<file path="config.mk">
export PLATFORM = asap7
export DESIGN_NAME = bit_serial_addsub_array_flat
export DESIGN_NICKNAME = d
export VERILOG_FILES = /design/src/rtl/bsa_pkg.sv /design/src/rtl/bit_serial_addsub_array_if.sv /design/src/rtl/bit_serial_lane.sv /design/src/rtl/bit_serial_addsub_array.sv /design/src/flat_wrapper.sv
export SDC_FILE = /design/constraint.sdc
export NUM_CORES = 1
export LEC_CHECK = 0
export BUFFER_PORTS_ARGS = -buffer_cell BUFx2_ASAP7_75t_R
export CORE_MARGIN = 1
export CORE_UTILIZATION = 54
export CORNER = WC
export DETAILED_ROUTE_END_ITERATION = 8
export GPL_TIMING_DRIVEN = 0
export HOLD_SLACK_MARGIN = 3.0
export PLACE_DENSITY = 0.81
export SYNTH_ARGS = -nofsm -noshare
export SYNTH_HDL_FRONTEND = slang
export SYNTH_HIERARCHICAL = 1
export SYNTH_MINIMUM_KEEP_SIZE = 0
export SYNTH_SLANG_ARGS = --single-unit
export TNS_END_PERCENT = 10
</file>
<file path="constraint.sdc">
# times in ps, capacitances in fF
create_clock -name clk -period 596 [get_ports clk]
set_clock_uncertainty 20 [all_clocks]
set_input_delay 89.4 -clock clk [delete_from_list [all_inputs] [get_ports clk]]
set_output_delay 89.4 -clock clk [all_outputs]
set_load 3 [all_outputs]
</file>
<file path="src/rtl/bsa_pkg.sv">
// Shared types and the single-bit full adder used by every serial lane.
package bsa_pkg;

    // Word framer state: waiting for an LSB, or inside a word.
    typedef enum logic [0:0] {
        IDLE = 1'b0,
        RUN  = 1'b1
    } bsa_state_t;

    // One-bit full adder, result packed as {carry, sum}.
    function automatic logic [1:0] full_add(input logic a, input logic b, input logic c);
        full_add = {(a & b) | (a & c) | (b & c), a ^ b ^ c};
    endfunction

endpackage

</file>
<file path="src/rtl/bit_serial_addsub_array_if.sv">
// Beat-level bus of the bit-serial add/sub array.
// Handshake: a beat is transferred on a posedge where in_valid=1; there is no
// back-pressure. in_first marks bit 0 of a word. Each accepted beat produces
// exactly one out_valid beat one cycle later; out_first/out_last frame the word.
interface bit_serial_addsub_array_if #(
    parameter int NUM_LANES = 8
) ();

    logic                 in_valid;
    logic                 in_first;
    logic [NUM_LANES-1:0] a_bits;
    logic [NUM_LANES-1:0] b_bits;
    logic [NUM_LANES-1:0] sub;
    logic                 out_valid;
    logic                 out_first;
    logic                 out_last;
    logic [NUM_LANES-1:0] sum_bits;
    logic [NUM_LANES-1:0] ovf;

    // Producer of operand beats / consumer of sum beats.
    modport master (
        output in_valid, in_first, a_bits, b_bits, sub,
        input  out_valid, out_first, out_last, sum_bits, ovf
    );

    // The adder array itself.
    modport slave (
        input  in_valid, in_first, a_bits, b_bits, sub,
        output out_valid, out_first, out_last, sum_bits, ovf
    );

endinterface

</file>
<file path="src/rtl/bit_serial_lane.sv">
// One bit-serial two's-complement adder/subtractor lane.
// Subtraction is A + ~B + 1: B is inverted and the carry is seeded with 1 on the LSB.
// Optional feature macro: BIT_SERIAL_ADDSUB_OVF_EN (signed overflow flag on the MSB).
module bit_serial_lane
    import bsa_pkg::*;
(
    input  logic clk,
    input  logic reset_n,
    input  logic en,      // beat accepted this cycle
    input  logic first,   // accepted beat is the LSB of a new word
`ifdef BIT_SERIAL_ADDSUB_OVF_EN
    input  logic last,    // accepted beat is the MSB of the word
`endif
    input  logic sub,     // live op, only used on the first beat
    input  logic sub_q,   // op captured on the first beat of the word
    input  logic a,
    input  logic b,
    output logic sum,
`ifdef BIT_SERIAL_ADDSUB_OVF_EN
    output logic ovf,
`endif
    output logic carry_dbg
);

    logic       carry;
    logic       sub_eff;
    logic       bb;
    logic       cin;
    logic [1:0] fa;

    // Operand inversion and carry selection; the first beat re-seeds from the live op.
    always_comb begin
        sub_eff = first ? sub : sub_q;
        bb      = b ^ sub_eff;
        cin     = first ? sub : carry;
        fa      = full_add(a, bb, cin);
    end

    // Carry and sum registers advance only on accepted beats; stalls hold them.
    always_ff @(posedge clk) begin
        if (!reset_n) begin
            carry <= 1'b0;
            sum   <= 1'b0;
        end else if (en) begin
            carry <= fa[1];
            sum   <= fa[0];
        end
    end

`ifdef BIT_SERIAL_ADDSUB_OVF_EN
    // Signed overflow = carry into MSB xor carry out of MSB; zero on every other beat.
    always_ff @(posedge clk) begin
        if (!reset_n) begin
            ovf <= 1'b0;
        end else if (en) begin
            ovf <= last ? (cin ^ fa[1]) : 1'b0;
        end
    end
`endif

    assign carry_dbg = carry;

endmodule

</file>
<file path="src/rtl/bit_serial_addsub_array.sv">
// NUM_LANES bit-serial add/sub lanes sharing one word framer (FSM + bit counter).
// Optional feature macro: BIT_SERIAL_ADDSUB_OVF_EN (per-lane signed overflow on the MSB).
module bit_serial_addsub_array
    import bsa_pkg::*;
#(
    parameter int NUM_LANES = 8,
    parameter int WORD_BITS = 16
) (
    input  logic                          clk,
    input  logic                          reset_n,
    bit_serial_addsub_array_if.slave      bus,
    output bsa_state_t                    fsm_state,
    output logic [NUM_LANES-1:0]          carry_state
);

    localparam int                CW       = $clog2(WORD_BITS);
    localparam logic [CW-1:0]     LAST_IDX = CW'(WORD_BITS - 1);
    localparam logic [CW-1:0]     ONE      = CW'(1);

    bsa_state_t           state;
    bsa_state_t           state_next;
    logic [CW-1:0]        cnt;
    logic [NUM_LANES-1:0] sub_q;

    logic                 beat_first;
    logic                 beat_acc;
    logic                 beat_last;

    logic                 out_valid_q;
    logic                 out_first_q;
    logic                 out_last_q;
    logic [NUM_LANES-1:0] sum_vec;
    logic [NUM_LANES-1:0] ovf_vec;

    // FSM state register.
    always_ff @(posedge clk) begin
        if (!reset_n) begin
            state <= IDLE;
        end else begin
            state <= state_next;
        end
    end

    // Next state: an LSB always lands in RUN, the MSB (without a new LSB) returns to IDLE.
    always_comb begin
        state_next = state;
        case (state)
            IDLE:    if (beat_first) state_next = RUN;
            RUN:     if (beat_last)  state_next = IDLE;
            default: state_next = IDLE;
        endcase
    end

    // Beat decode: in IDLE only an LSB is accepted; in RUN every valid beat is.
    always_comb begin
        beat_first = bus.in_valid & bus.in_first;
        beat_acc   = bus.in_valid & (bus.in_first | (state == RUN));
        beat_last  = bus.in_valid & ~bus.in_first & (state == RUN) & (cnt == LAST_IDX);
    end

    // Bit counter and captured op; both hold across stalls.
    always_ff @(posedge clk) begin
        if (!reset_n) begin
            cnt   <= '0;
            sub_q <= '0;
        end else if (beat_first) begin
            cnt   <= ONE;
            sub_q <= bus.sub;
        end else if (beat_last) begin
            cnt   <= '0;
        end else if (beat_acc) begin
            cnt   <= cnt + ONE;
        end
    end

    // Framing outputs, registered alongside the lane sum bits.
    always_ff @(posedge clk) begin
        if (!reset_n) begin
            out_valid_q <= 1'b0;
            out_first_q <= 1'b0;
            out_last_q  <= 1'b0;
        end else begin
            out_valid_q <= beat_acc;
            out_first_q <= beat_first;
            out_last_q  <= beat_last;
        end
    end

    for (genvar i = 0; i < NUM_LANES; i++) begin : g_lane
        bit_serial_lane u_lane (
            .clk       (clk),
            .reset_n   (reset_n),
            .en        (beat_acc),
            .first     (beat_first),
`ifdef BIT_SERIAL_ADDSUB_OVF_EN
            .last      (beat_last),
`endif
            .sub       (bus.sub[i]),
            .sub_q     (sub_q[i]),
            .a         (bus.a_bits[i]),
            .b         (bus.b_bits[i]),
            .sum       (sum_vec[i]),
`ifdef BIT_SERIAL_ADDSUB_OVF_EN
            .ovf       (ovf_vec[i]),
`endif
            .carry_dbg (carry_state[i])
        );
    end

`ifndef BIT_SERIAL_ADDSUB_OVF_EN
    assign ovf_vec = '0;
`endif

    assign bus.out_valid = out_valid_q;
    assign bus.out_first = out_first_q;
    assign bus.out_last  = out_last_q;
    assign bus.sum_bits  = sum_vec;
    assign bus.ovf       = ovf_vec;
    assign fsm_state     = state;

endmodule

</file>
<file path="src/flat_wrapper.sv">
// flat-port wrapper written by rule: the top's interface ports become plain ports
module bit_serial_addsub_array_flat import bsa_pkg::*;
#(
    parameter int NUM_LANES = 8,
    parameter int WORD_BITS = 16
)
  (clk, reset_n, fsm_state, carry_state, bus_in_valid, bus_in_first, bus_a_bits, bus_b_bits, bus_sub, bus_out_valid, bus_out_first, bus_out_last, bus_sum_bits, bus_ovf);
  bit_serial_addsub_array_if #(.NUM_LANES(NUM_LANES)) bus_i ();
  input  logic clk;
  input  logic reset_n;
  output bsa_state_t fsm_state;
  output logic [NUM_LANES-1:0] carry_state;
  input wire logic [$bits(bus_i.in_valid)-1:0] bus_in_valid;
  input wire logic [$bits(bus_i.in_first)-1:0] bus_in_first;
  input wire logic [$bits(bus_i.a_bits)-1:0] bus_a_bits;
  input wire logic [$bits(bus_i.b_bits)-1:0] bus_b_bits;
  input wire logic [$bits(bus_i.sub)-1:0] bus_sub;
  output wire logic [$bits(bus_i.out_valid)-1:0] bus_out_valid;
  output wire logic [$bits(bus_i.out_first)-1:0] bus_out_first;
  output wire logic [$bits(bus_i.out_last)-1:0] bus_out_last;
  output wire logic [$bits(bus_i.sum_bits)-1:0] bus_sum_bits;
  output wire logic [$bits(bus_i.ovf)-1:0] bus_ovf;
  assign bus_i.in_valid = bus_in_valid;
  assign bus_i.in_first = bus_in_first;
  assign bus_i.a_bits = bus_a_bits;
  assign bus_i.b_bits = bus_b_bits;
  assign bus_i.sub = bus_sub;
  assign bus_out_valid = bus_i.out_valid;
  assign bus_out_first = bus_i.out_first;
  assign bus_out_last = bus_i.out_last;
  assign bus_sum_bits = bus_i.sum_bits;
  assign bus_ovf = bus_i.ovf;
  bit_serial_addsub_array #(.NUM_LANES(NUM_LANES), .WORD_BITS(WORD_BITS)) u_core (.clk(clk), .reset_n(reset_n), .bus(bus_i), .fsm_state(fsm_state), .carry_state(carry_state));
endmodule
</file>
======== Word-level counts from Yosys, hierarchy flattened ========
Index checks and enable logic that the tools add are counted.
storage, ports and cells
  logic and storage cells ................. 122
  output and inout bits ................... 28
  flip-flop bits (word level) ............. 32
cells by class
  equality and inequality tests ........... 1
  bitwise logic cells ..................... 73
  add/subtract/negate cells ............... 1
  muxes and demuxes ....................... 22
  reduce and logical (&&, ||, !) cells .... 2
operators with widths
  cell                                         count
  bitwise AND 1 bit                            29
  bitwise XOR 1 bit                            24
  two-way mux 1 bit                            21
  OR 1 bit                                     17
  adder 4 x 1 -> 4 bit, second input constant  1
  equality test 4 bit, second input constant   1
  inverter 1 bit                               3
  nonzero test 3 bit                           1
  OR reduction 3 bit                           1
  case mux 1 bit (2 select lines)              1

======== Longest topological paths before layout ========
Gate-level depths: netlist of run 1.
  depth after elaboration ................. 6
  depth in mapped cells ................... 11

======== By module ========
Netlist of run 1, hierarchy kept.
modules (own cells, without submodules)
  module                   seq. area each (µm²)  area an instance (µm²)  cells each  times used
  bit_serial_lane          0.583                 2.274                   19          8
  bit_serial_addsub_array  4.666                 10.687                  89          1

======== Least setup slack after synthesis of run 1 ========
Ideal clock, no wire load.
  path type ............................... input -> register
  start ................................... input port bus_in_valid
  end ..................................... register u_core.g_lane[0].u_lane.sum
  stages .................................. 11
  arrival ................................. 520.2 ps
  path buffers ............................ 2
  setup slack ............................. 47.8 ps
  setup time .............................. 8.0 ps
  path through ............................ NAND2x1 > INVx1 > BUFx2 > NAND2x1 > OA21x2 > XOR2x1 > FAx1 > INVx2 > NAND2x1 > OA211x2 > BUFx6f
on the way
  longest elaborated chain between the ends .. 5
  elaborated cells between the ends (all ways) .. 7
  those cells by class .................... 2 x mux; 5 x bitwise
RTL lines
  what                                     line                           RTL
  start: declaration                       flat_wrapper.sv:13             input wire logic [$bits(bus_i.in_valid)-1:0] bus_in_valid;
  bitwise AND 1 bit (*)                    bit_serial_addsub_array.sv:56  beat_first = bus.in_valid & bus.in_first;
  named net u_core.beat_first              bit_serial_addsub_array.sv:25  logic beat_first;
  two-way mux 1 bit                        bit_serial_lane.sv:33          sub_eff = first ? sub : sub_q;
  bitwise XOR 1 bit                        bit_serial_lane.sv:34          bb = b ^ sub_eff;
  bitwise XOR 1 bit                        bsa_pkg.sv:12                  full_add = {(a & b) | (a & c) | (b & c), a ^ b ^ c};
  bitwise XOR 1 bit (*)                    bsa_pkg.sv:12
  named net u_core.g_lane[0].u_lane.fa[0]  bit_serial_lane.sv:29          logic [1:0] fa;
  end signal: assignment                   bit_serial_lane.sv:46          sum <= fa[0];
  end: declaration                         bit_serial_lane.sv:18          output logic sum,
Mark *: on every way through the listed nets, which the timed path passes. The rest lies on a longest branch.
A chain may end at the register's enable or synchronous reset.

======== Final worst setup path of run 1 ========
  start ................................... input port bus_in_valid
  end ..................................... register u_core.g_lane[6].u_lane.sum
on the way
  longest elaborated chain between the ends .. 5
  elaborated cells between the ends (all ways) .. 7
  those cells by class .................... 2 x mux; 5 x bitwise
RTL lines
  what                                     line
  bitwise AND 1 bit (*)                    bit_serial_addsub_array.sv:56
  named net u_core.beat_first              bit_serial_addsub_array.sv:25
  two-way mux 1 bit                        bit_serial_lane.sv:33
  bitwise XOR 1 bit                        bit_serial_lane.sv:34
  bitwise XOR 1 bit                        bsa_pkg.sv:12
  bitwise XOR 1 bit (*)                    bsa_pkg.sv:12
  named net u_core.g_lane[6].u_lane.fa[0]  bit_serial_lane.sv:29
  end signal: assignment                   bit_serial_lane.sv:46
  end: declaration                         bit_serial_lane.sv:18
Marks and branches as above.

==> metrics.txt, run 1 <==
critical path class=primary input to flop; vias per std cell=5.22; net switching power=40.5 uW; initial core utilization=0.569; period utilisation layout=0.900; power consumption=139 uW; Die Span Y=9.31 um; Internal Power=~98 uW; commonest non-fill, non-tap cell in the layout=BUFx2; worst hold margin=around 24 ps; hold buffers post-CTS=0; pwr dens=3930 nW/um2; non-filler cells, final=around 360; Worst setup SP type=primary input; Worst EP arrival=591 ps; layout cell share with drive strength beyond 1=0.592; Worst Tran Pin Value=183 ps; Post-Synthesis Cells=241; PostCTS Resize Cnt=0; Combinational Power Share=0.327; Layout area overhead=22.2%; M4 wire len=28 um; gpl congestion=between 0.5 and 0.6; Slew headroom=0.428; leakage=469 nW; Distinct cells, synth=22; Fin Setup TNS=0 ps; most frequent cells in the layout=72 x BUFx2, 34 x INVx2, 32 x DFFHQNx1, 30 x INVx1, 27 x OA211x2; Root Driver=BUFx2; Overflow after GRT=0; Filler Cells Inserted=around 290; Hold Fails Final Rpt=0; M2 Track Usage GR=0.143; M2 wire length=174 um; initial drt markers=39; Register Area=between 9 and 10 um2; YS warnings=41; CTS sink cnt=32; PortBufs=47; unrepaired setup endpoints after global routing=no; Worst path max stage delay=87 ps; power share of the clock group=0.267; fin. max-slew vios=0; Worst VDD drop=1.05 mV; GRT M3 Usage=0.126; average size of a mapped cell=between 0.1 and 0.15 um2; first-pass GRT wire length=758 um; drt first pass iters=3; final WL=~440 um; vias in the first global route=around 1900; Skew-Pair Late Insertion Delay=77 ps; min Tclk post-route=536 ps; Final WS setup=59.8 ps; postcts setup bufs=0; Nets=approximately 340; largest net degree at the start of global routing=34; wire length on M3=203 um; Multi-input gate area=12.3 um2; top-level port count=56; die width=9.31 um; ant diodes=0; DR vias=1858; M4 usage=0.0281; CTS H-tree depth=2; cell mode on critical path=NAND2x1; FMAX=1860 MHz; Cell Area, Synth=28.9 um2; pre-CTS WS=-23.3 ps; deepest clock path buffer count=2; critical path cell sequence=BUFx2 -> NAND2x1 -> INVx1 -> BUFx2 -> NAND2x1 -> OA21x2 -> XOR2x1 -> FAx1 -> INVx2 -> NAND2x1 -> OA211x2 -> BUFx6f; Max Cap Viol=0; Post-DRT Antenna Nets=0; setup violators final=0; CTS tree=done; Flop pwr share=0.406; Num CTS Buffers=5; register bit total from synthesis=32; placed cell count=348; worst hold path type=primary input to flop; Clock transition at path regs=45 ps; slowest CP cell=BUFx2; DRC Markers=0; Overall Global Routing Usage=0.0677; Core Footprint=50.8 um2; Post-DP HPWL=between 300 and 400 um; status=completed; # rows=26; crit path max fanout=33; CP required=650 ps; register area share after synthesis=0.323; global routing's busiest layer=M2; Net Sw Frac=0.292; CP endpoint kind=flop; area of the die=around 87 um2; routed len/inst=1.24 um
-- per-stage QoR --
stage	cell area [um2]	util
after floorplan	29.2	-
after global placement	34.1	0.672
after detailed placement	34.4	0.677
after CTS	35.3	0.695
after global routing	35.3	0.695
final	35.3	0.695
-- worst max-delay path: cells and delay by family --
kind,cells,cell delay (ps)
simple gates,3,89
xor+xnor,1,38
compound gates,2,101
buf+inv,5,188
fa+ha+maj,1,82
-- cells in the mapped netlist --
library cell / count / share of area
XNOR2x2: 1 / 0.0056
OR3x1: 3 / 0.0091
FAx1: 8 / 0.057
OR5x1: 1 / 0.0040
OA211x2: 27 / 0.11
XOR2x1: 8 / 0.048
OA21x2: 16 / 0.057
BUFx2: 20 / 0.050
TIELOx1: 1 / 0.0015
AND4x1: 1 / 0.0035
BUFx6f: 17 / 0.086
NOR3x1: 1 / 0.0056
AND3x1: 2 / 0.0061
AOI21x1: 1 / 0.0040
AND2x2: 1 / 0.0030
NOR2x1: 1 / 0.0030
OAI21x1: 2 / 0.0081
NAND2x1: 26 / 0.079
INVx2: 33 / 0.067
INVx1: 31 / 0.047
OR2x2: 8 / 0.024
DFFHQNx1: 32 / 0.32
-- routing by layer --
layer | vias to the layer above | part of all wire
M6 | 0 | 0
M4 | 44 | 0.064
M2 | 946 | 0.40
M7 | - | 0
M5 | 0 | 0.075
M1 | 791 | -
M3 | 77 | 0.46
-- power by group through the flow --
stage / registers [mW] / clock network [mW] / logic, mW
final: 0.0563 / 0.0370 / 0.0453
after global routing: 0.0566 / 0.0388 / 0.0476
after CTS: 0.0564 / 0.0375 / 0.0457
after detailed placement: 0.0584 / 0 / 0.0454
after global placement: 0.0584 / 0 / 0.0448
after floorplan: 0.0582 / 0 / 0.0369
-- cell families after synthesis --
family,Yosys count,share of synthesized area
compound gates,46,0.178
flops,32,0.323
xor+xnor,9,0.0540
buf+inv,101,0.250
fa+ha+maj,8,0.0565
other cells,1,0.00151
simple gates,44,0.137
-- state kept, by name, indices dropped and copies added (netlist names) --
name,count
u_core/bus.out_last,1
u_core/bus.out_first,1
u_core/sub_q,8
u_core/g_lane.u_lane/carry_dbg,8
u_core/fsm_state,1
u_core/bus.out_valid,1
u_core/cnt,4
u_core/g_lane.u_lane/sum,8
-- worst paths after layout --
check	from	end	slack (ps)	depth (start not counted)
max	bus_in_valid	u_core/g_lane[6].u_lane/sum	60	12
min reg2reg	u_core/cnt[2]	u_core/cnt[2]	66	1
min	bus_in_first	u_core/bus.out_first	24	2
max reg2reg	u_core/sub_q[1]	u_core/g_lane[1].u_lane/sum	185	9
-- area by class of cell --
class / count / area share
repair buffers: 48 / 0.105
well taps: 52 / 0.0430
flip-flops and latches: 32 / 0.264
inverters: 64 / 0.0933
tie cells: 8 / 0.00991
plain buffers: 37 / 0.112
multi-input cells: 107 / 0.348
clock buffers: 8 / 0.0252
Power figures use the tool's default switching activity.
==> run 2, diff against run 1 <==
Settings changed: ABC_AREA set to 1, CAP_MARGIN set to 20, CORE_UTILIZATION 54 to 55, PLACE_DENSITY 0.81 to 0.82.
==> run 2 against run 1 <==
Clock power hardly changed. Wire length is 15% higher. Die area is 7.1% higher. Clock-buffer cell count stayed put. Critical path type unchanged. Highest routed layer unchanged.
==> metrics.txt, run 2 <==
status=completed; PortBufs=45 (-4.3%); drt first pass iters=2 (-1); # rows=28 (+7.7%); final WL=504 um (+15%); reg2reg start=u_core/fsm_state; layout cell share with drive strength beyond 1=0.406 (-0.186); Core Footprint=57.6 um2 (+13%); leakage=445 nW (-5.0%); Worst EP arrival=428 ps (-163 ps); period utilisation layout=0.662 (-0.238); fin. max-slew vios=0 (unchanged); most common cell in the netlist=INVx1; register bit total from synthesis=32 (unchanged); vias per std cell=5.37 (+3.0%); CP required=629 ps (-21 ps); FFs w/ async S/R, synth=0 (unchanged); hold buffers post-CTS=0 (unchanged); ant diodes=0 (unchanged); initial core utilization=0.558 (-0.0109); Clock transition at path regs=49 ps (+4 ps); setup violators final=0 (unchanged); FMAX=2540 MHz (+36%); Distinct cells, synth=24 (+9.1%); average size of a mapped cell=0.117 um2 (-2.6%); largest net degree at the start of global routing=21 (-38%); first-pass GRT wire length=883 um (+16%); Slew headroom=0.404 (-0.0243); postcts setup bufs=0 (unchanged); vias in the first global route=2244 (+19%); M2 wire length=181 um (+4.0%); top-level port count=56 (unchanged); Filler Cells Inserted=328 (+14%); DRC Markers=0 (unchanged); Cell Area, Synth=32.1 um2 (+11%); Layout area overhead=22.8%; YS warnings=41 (unchanged); Top FF cell, synth=DFFHQNx1; CP Launch Point=bus_in_valid; Max Cap Viol=0 (unchanged); deepest clock path buffer count=2 (unchanged); Worst Tran Pin Value=191 ps (+7.76 ps); CTS sink cnt=32 (unchanged); Root Driver=BUFx2; Die Span Y=9.64 um (+3.5%); area of the die=92.9 um2 (+7.1%); Worst setup SP type=primary input; Post-Synthesis Cells=275 (+14%); most frequent cells in the layout=59 x BUFx2, 58 x INVx1, 33 x INVx2, 32 x DFFHQNx1, 29 x OAI21x1; Overflow after GRT=0 (unchanged); CTS tree=done; crit path max fanout=14 (-58%); CTS H-tree depth=2 (unchanged); worst hold path type=primary input to flop; gpl congestion=0.531 (+1.2%); top-area cell type share of the netlist area=0.291 (-0.0324); unrepaired setup endpoints after global routing=no; Worst VDD drop=1.19 mV (+13%); register area share after synthesis=0.291 (-0.0324); largest cells by area after synthesis=DFFHQNx1 29%, OAI21x1 11%, INVx1 7.9%; pwr dens=3450 nW/um2 (-12%); wire length on M3=245 um (+21%); Num CTS Buffers=5 (unchanged); Fin Setup TNS=0 ps (unchanged); CP endpoint kind=flop; Post-DRT Antenna Nets=0 (unchanged); DR vias=2139 (+15%); die width=9.64 um (+3.5%); min Tclk post-route=394 ps (-142 ps); Overall Global Routing Usage=0.0753 (+0.00755); Skew-Pair Late Insertion Delay=77 ps (about the same); Hold Fails Final Rpt=0 (unchanged); M4 wire len=37 um (+32%); critical path class=primary input to flop; Post-DP HPWL=414 um (+24%); area leader, netlist=DFFHQNx1; commonest non-fill, non-tap cell in the layout=BUFx2; initial drt markers=26 (-33%); PostCTS Resize Cnt=0 (unchanged); Final Util=0.685 (-0.00973); cell count of the worst reg-to-reg path=6 (-3); Nets=377 (+11%); worst hold stages=2 (unchanged); top cell types by occurrence after synthesis=58 x INVx1, 33 x INVx2, 32 x DFFHQNx1; routed len/inst=1.27 um (+2.5%); worst hold start=bus_sub[6]
run 2: changes by cell type after synthesis, sizes merged, moves of 17 or more:
cell,delta
AOI21,+20
BUF,-24
OAI21,+27
NOR2,+17
OA211,-27
INV,+28
run 2: kinds of logic (layout without fill, tap and decap cells):
group	after synthesis	count (layout)	synth area share
buffers and inverters	105	165	0.177
AOI/OAI and AO/OA	67	67	0.243
and+or+nand+nor	60	60	0.228
DFF	32	32	0.291
adders and majority gates	8	8	0.0509
xor gates and xnor gates	2	2	0.00999
other	1	8	0.00136
run 2: routing by layer:
metal,vias to the layer above,global-route usage,share of wire
M6,0,0,0
M3,81,0.150,0.49
M4,42,0.0322,0.073
M7,-,0,0
M2,1100,0.146,0.36
M1,916,-,-
M5,0,0.0412,0.079
run 2: area by class of cell:
type | count | area [um2] | area share
clock buffer | 8 | 0.889 | 0.0226
tie | 8 | 0.350 | 0.00887
inverter | 92 | 4.55 | 0.115
tap | 56 | 1.63 | 0.0414
timing repair buffer | 52 | 4.51 | 0.114
buffer | 13 | 1.12 | 0.0285
sequential | 32 | 9.33 | 0.237
multi-input combinational | 137 | 17.1 | 0.433
run 2: metrics by stage:
stage                     hold WS, ps  worst slack, ps  instance area [um2]  std cells  total power [mW]
after CTS                        20.1              206                 39.4        398             0.137
after floorplan                  69.9             71.0                 32.4        282            0.0906
after detailed placement         79.9              123                 38.5        390             0.101
after global routing             13.6              193                 39.4        398             0.141
final                            21.9              202                 39.4        398             0.136
after global placement           78.9             28.6                 37.3        383            0.0993
run 2: worst paths after layout:
path | to | slack (ps)
max reg2reg | u_core/g_lane[6].u_lane/sum | 263
min | u_core/sub_q[6] | 22
min reg2reg | u_core/g_lane[7].u_lane/sum | 79
max | u_core/g_lane[1].u_lane/sum | 202
run 2: power breakdown:
| part | total [mW] | switching (mW) | internal [mW] |
|---|---|---|---|
| registers | 0.0558 | 0.00165 | 0.0540 |
| logic | 0.0430 | 0.0252 | 0.0176 |
| clock network | 0.0373 | 0.0172 | 0.0200 |
run 2: worst max-delay path: stages:
cell	delay (ps)
BUFx6f	26
AND2x2	61
BUFx12	64
NAND2x2	28
INVx2	14
OAI21x1	25
NAND2x2	18
FAx1	53
INVx1	22
AOI21x1	19
==> run 3, diff against run 2 <==
Settings changed: CORE_UTILIZATION 55 to 50, PLACE_DENSITY 0.82 to 0.78.
Clock period 596 ps to 345 ps, I/O delays scaled along.
==> run 3 against run 2 <==
Power rose by 62%. Critical endpoint is now fsm_state. Utilization is 4.1 points lower. Largest power group unchanged. Final cell count is 3.3% higher. Flip-flop and latch count unchanged. Global-route usage fell by 0.72 points. Combinational power up 76%. Critical path type is now flop to primary output.
==> metrics.txt, run 3 (synthesis results as in run 2) <==
Max Cap Viol=0 (unchanged); Nets=388 (+2.9%); placed cell area=38.2 um2 (-0.98%); Final WS setup=11.6 ps (-190 ps); status=completed; CTS tree=done; worst hold margin=5.64 ps (-16.3 ps); FMAX=3000 MHz; commonest non-fill, non-tap cell in the layout=BUFx2; leakage=447 nW (+0.39%); Post-DP HPWL=403 um (-2.8%); FF-to-FF End=u_core/g_lane[4].u_lane/carry_dbg; crit path max fanout=4 (-10); CTS H-tree depth=2 (unchanged); reg2reg start=u_core/fsm_state; pre-CTS WS=-103 ps (-226 ps); Skew-Pair Late Insertion Delay=76 ps (about the same); first-pass GRT wire length=888 um (+0.57%); initial core utilization=0.517 (-0.0412); Hold Fails Final Rpt=0 (unchanged); non-filler cells, final=411 (+3.3%); DRC Markers=0 (unchanged); top-level port count=56 (unchanged); worst hold path type=primary input to flop; Slew headroom=0.584 (+0.180); Root Driver=BUFx2; Worst VDD drop=1.40 mV (+18%); Num CTS Buffers=5 (unchanged); Overflow after GRT=0 (unchanged); CP Launch Point=u_core/fsm_state; vias in the first global route=2214 (-1.3%); unrepaired setup endpoints after global routing=yes; routed len/inst=1.22 um (-3.9%); fin area=40.0 um2 (+1.5%); placed cell count=390 (unchanged); PortBufs=45 (unchanged); min Tclk post-route=333 ps; layout cell share with drive strength beyond 1=0.425 (+0.0185); fin. max-slew vios=0 (unchanged); Layout area overhead=24.7%; CTS sink cnt=32 (unchanged); most frequent cells in the layout=72 x BUFx2, 58 x INVx1, 33 x INVx2, 32 x DFFHQNx1, 29 x OAI21x1; largest net degree at the start of global routing=35 (+67%); setup violators final=0 (unchanged); CP required=273 ps (-356 ps); vias per std cell=5.25 (-2.3%); power consumption=220 uW (+62%); deepest clock path buffer count=2 (unchanged); CP endpoint kind=primary output; Worst Tran Pin Value=133 ps (-57.7 ps); Core Footprint=62.2 um2 (+8.0%); ant diodes=0 (unchanged); Overall Global Routing Usage=0.0681 (-0.00715); initial drt markers=15 (-42%); die width=10.0 um (+3.9%); Critical Path Sink=fsm_state; drt first pass iters=2 (unchanged); cell count of the worst reg-to-reg path=6 (unchanged); r2r setup slk=12 ps (-251 ps); critical path class=flop to primary output; final WL=500 um (-0.79%); Worst setup SP type=flop; Worst EP arrival=262 ps (-166 ps); period utilisation layout=0.966; Die Span Y=10.0 um (+3.9%); Filler Cells Inserted=378 (+15%); Clock transition at path regs=48 ps (-2 ps); gpl congestion=0.494 (-7.0%); Post-DRT Antenna Nets=0 (unchanged); DR vias=2157 (+0.84%); pwr dens=5500 nW/um2 (+59%); area of the die=100 um2 (+7.9%); # rows=29 (+3.6%)
[run 3: cell types whose count changed in the layout (fill, tap and decap cells not counted)]
cell,delta
AND2x6,+1
BUFx6f,-2
BUFx10,-2
AND2x2,-1
BUFx12,-1
BUFx3,+2
BUFx12f,+1
BUFx2,+13
[run 3: repair_timing]
action                     CTS  global route
hold buffers                11             0
hold endpoints to repair    11             0
setup endpoints to repair    9             9
gates resized for setup      3             1
gates cloned                 0             0
setup buffers                0             2
pin swaps                    1             1
[run 3: through the flow]
stage,TNS (ps),utilization
finish,0,0.644
global route,-1.29,0.644
CTS,-8.03,0.641
detailed placement,-1967,0.614
global placement,-3863,0.602
floorplan,-2475,-
[run 3: area by class of cell]
cell class / count / area [um2] / area share
plain buffers: 13 / 1.12 / 0.0280
clock buffers: 8 / 0.627 / 0.0157
inverters: 92 / 4.55 / 0.114
multi-input cells: 137 / 17.1 / 0.428
flip-flops and latches: 32 / 9.33 / 0.233
well taps: 58 / 1.69 / 0.0422
tie cells: 8 / 0.350 / 0.00874
repair buffers: 63 / 5.22 / 0.130
[run 3: worst min-delay path by stage]
stage / from / to / slack [ps] / cells past startpoint
final: bus_in_first / u_core/bus.out_valid / 6 / 3
after global routing: bus_in_first / u_core/bus.out_valid / 4 / 3
after CTS: bus_in_first / u_core/bus.out_valid / 4 / 3
after detailed placement: bus_sub[2] / u_core/sub_q[2] / 75 / 2
after global placement: bus_sub[4] / u_core/sub_q[4] / 75 / 2
after floorplan: reset_n / u_core/g_lane[0].u_lane/carry_dbg / 32 / 2
[run 3: worst max-delay path: stages (launching register included)]
cell      delay, ps
DFFHQNx1        107
INVx2            34
BUFx2            44
[run 3: power by group]
part,internal (mW),switching (mW)
Clock,0.0200,0.0283
Combinational,0.0317,0.0437
Sequential,0.0934,0.00281
[run 3: layer usage]
metal | part of all wire | routed length [um] | up-vias | global-route usage
M7 | 0 | 0 | - | 0
M2 | 0.38 | 192 | 1111 | 0.140
M5 | 0.060 | 30 | 0 | 0.0302
M3 | 0.48 | 238 | 72 | 0.133
M6 | 0 | 0 | 0 | 0
M1 | - | - | 938 | -
M4 | 0.078 | 39 | 36 | 0.0294
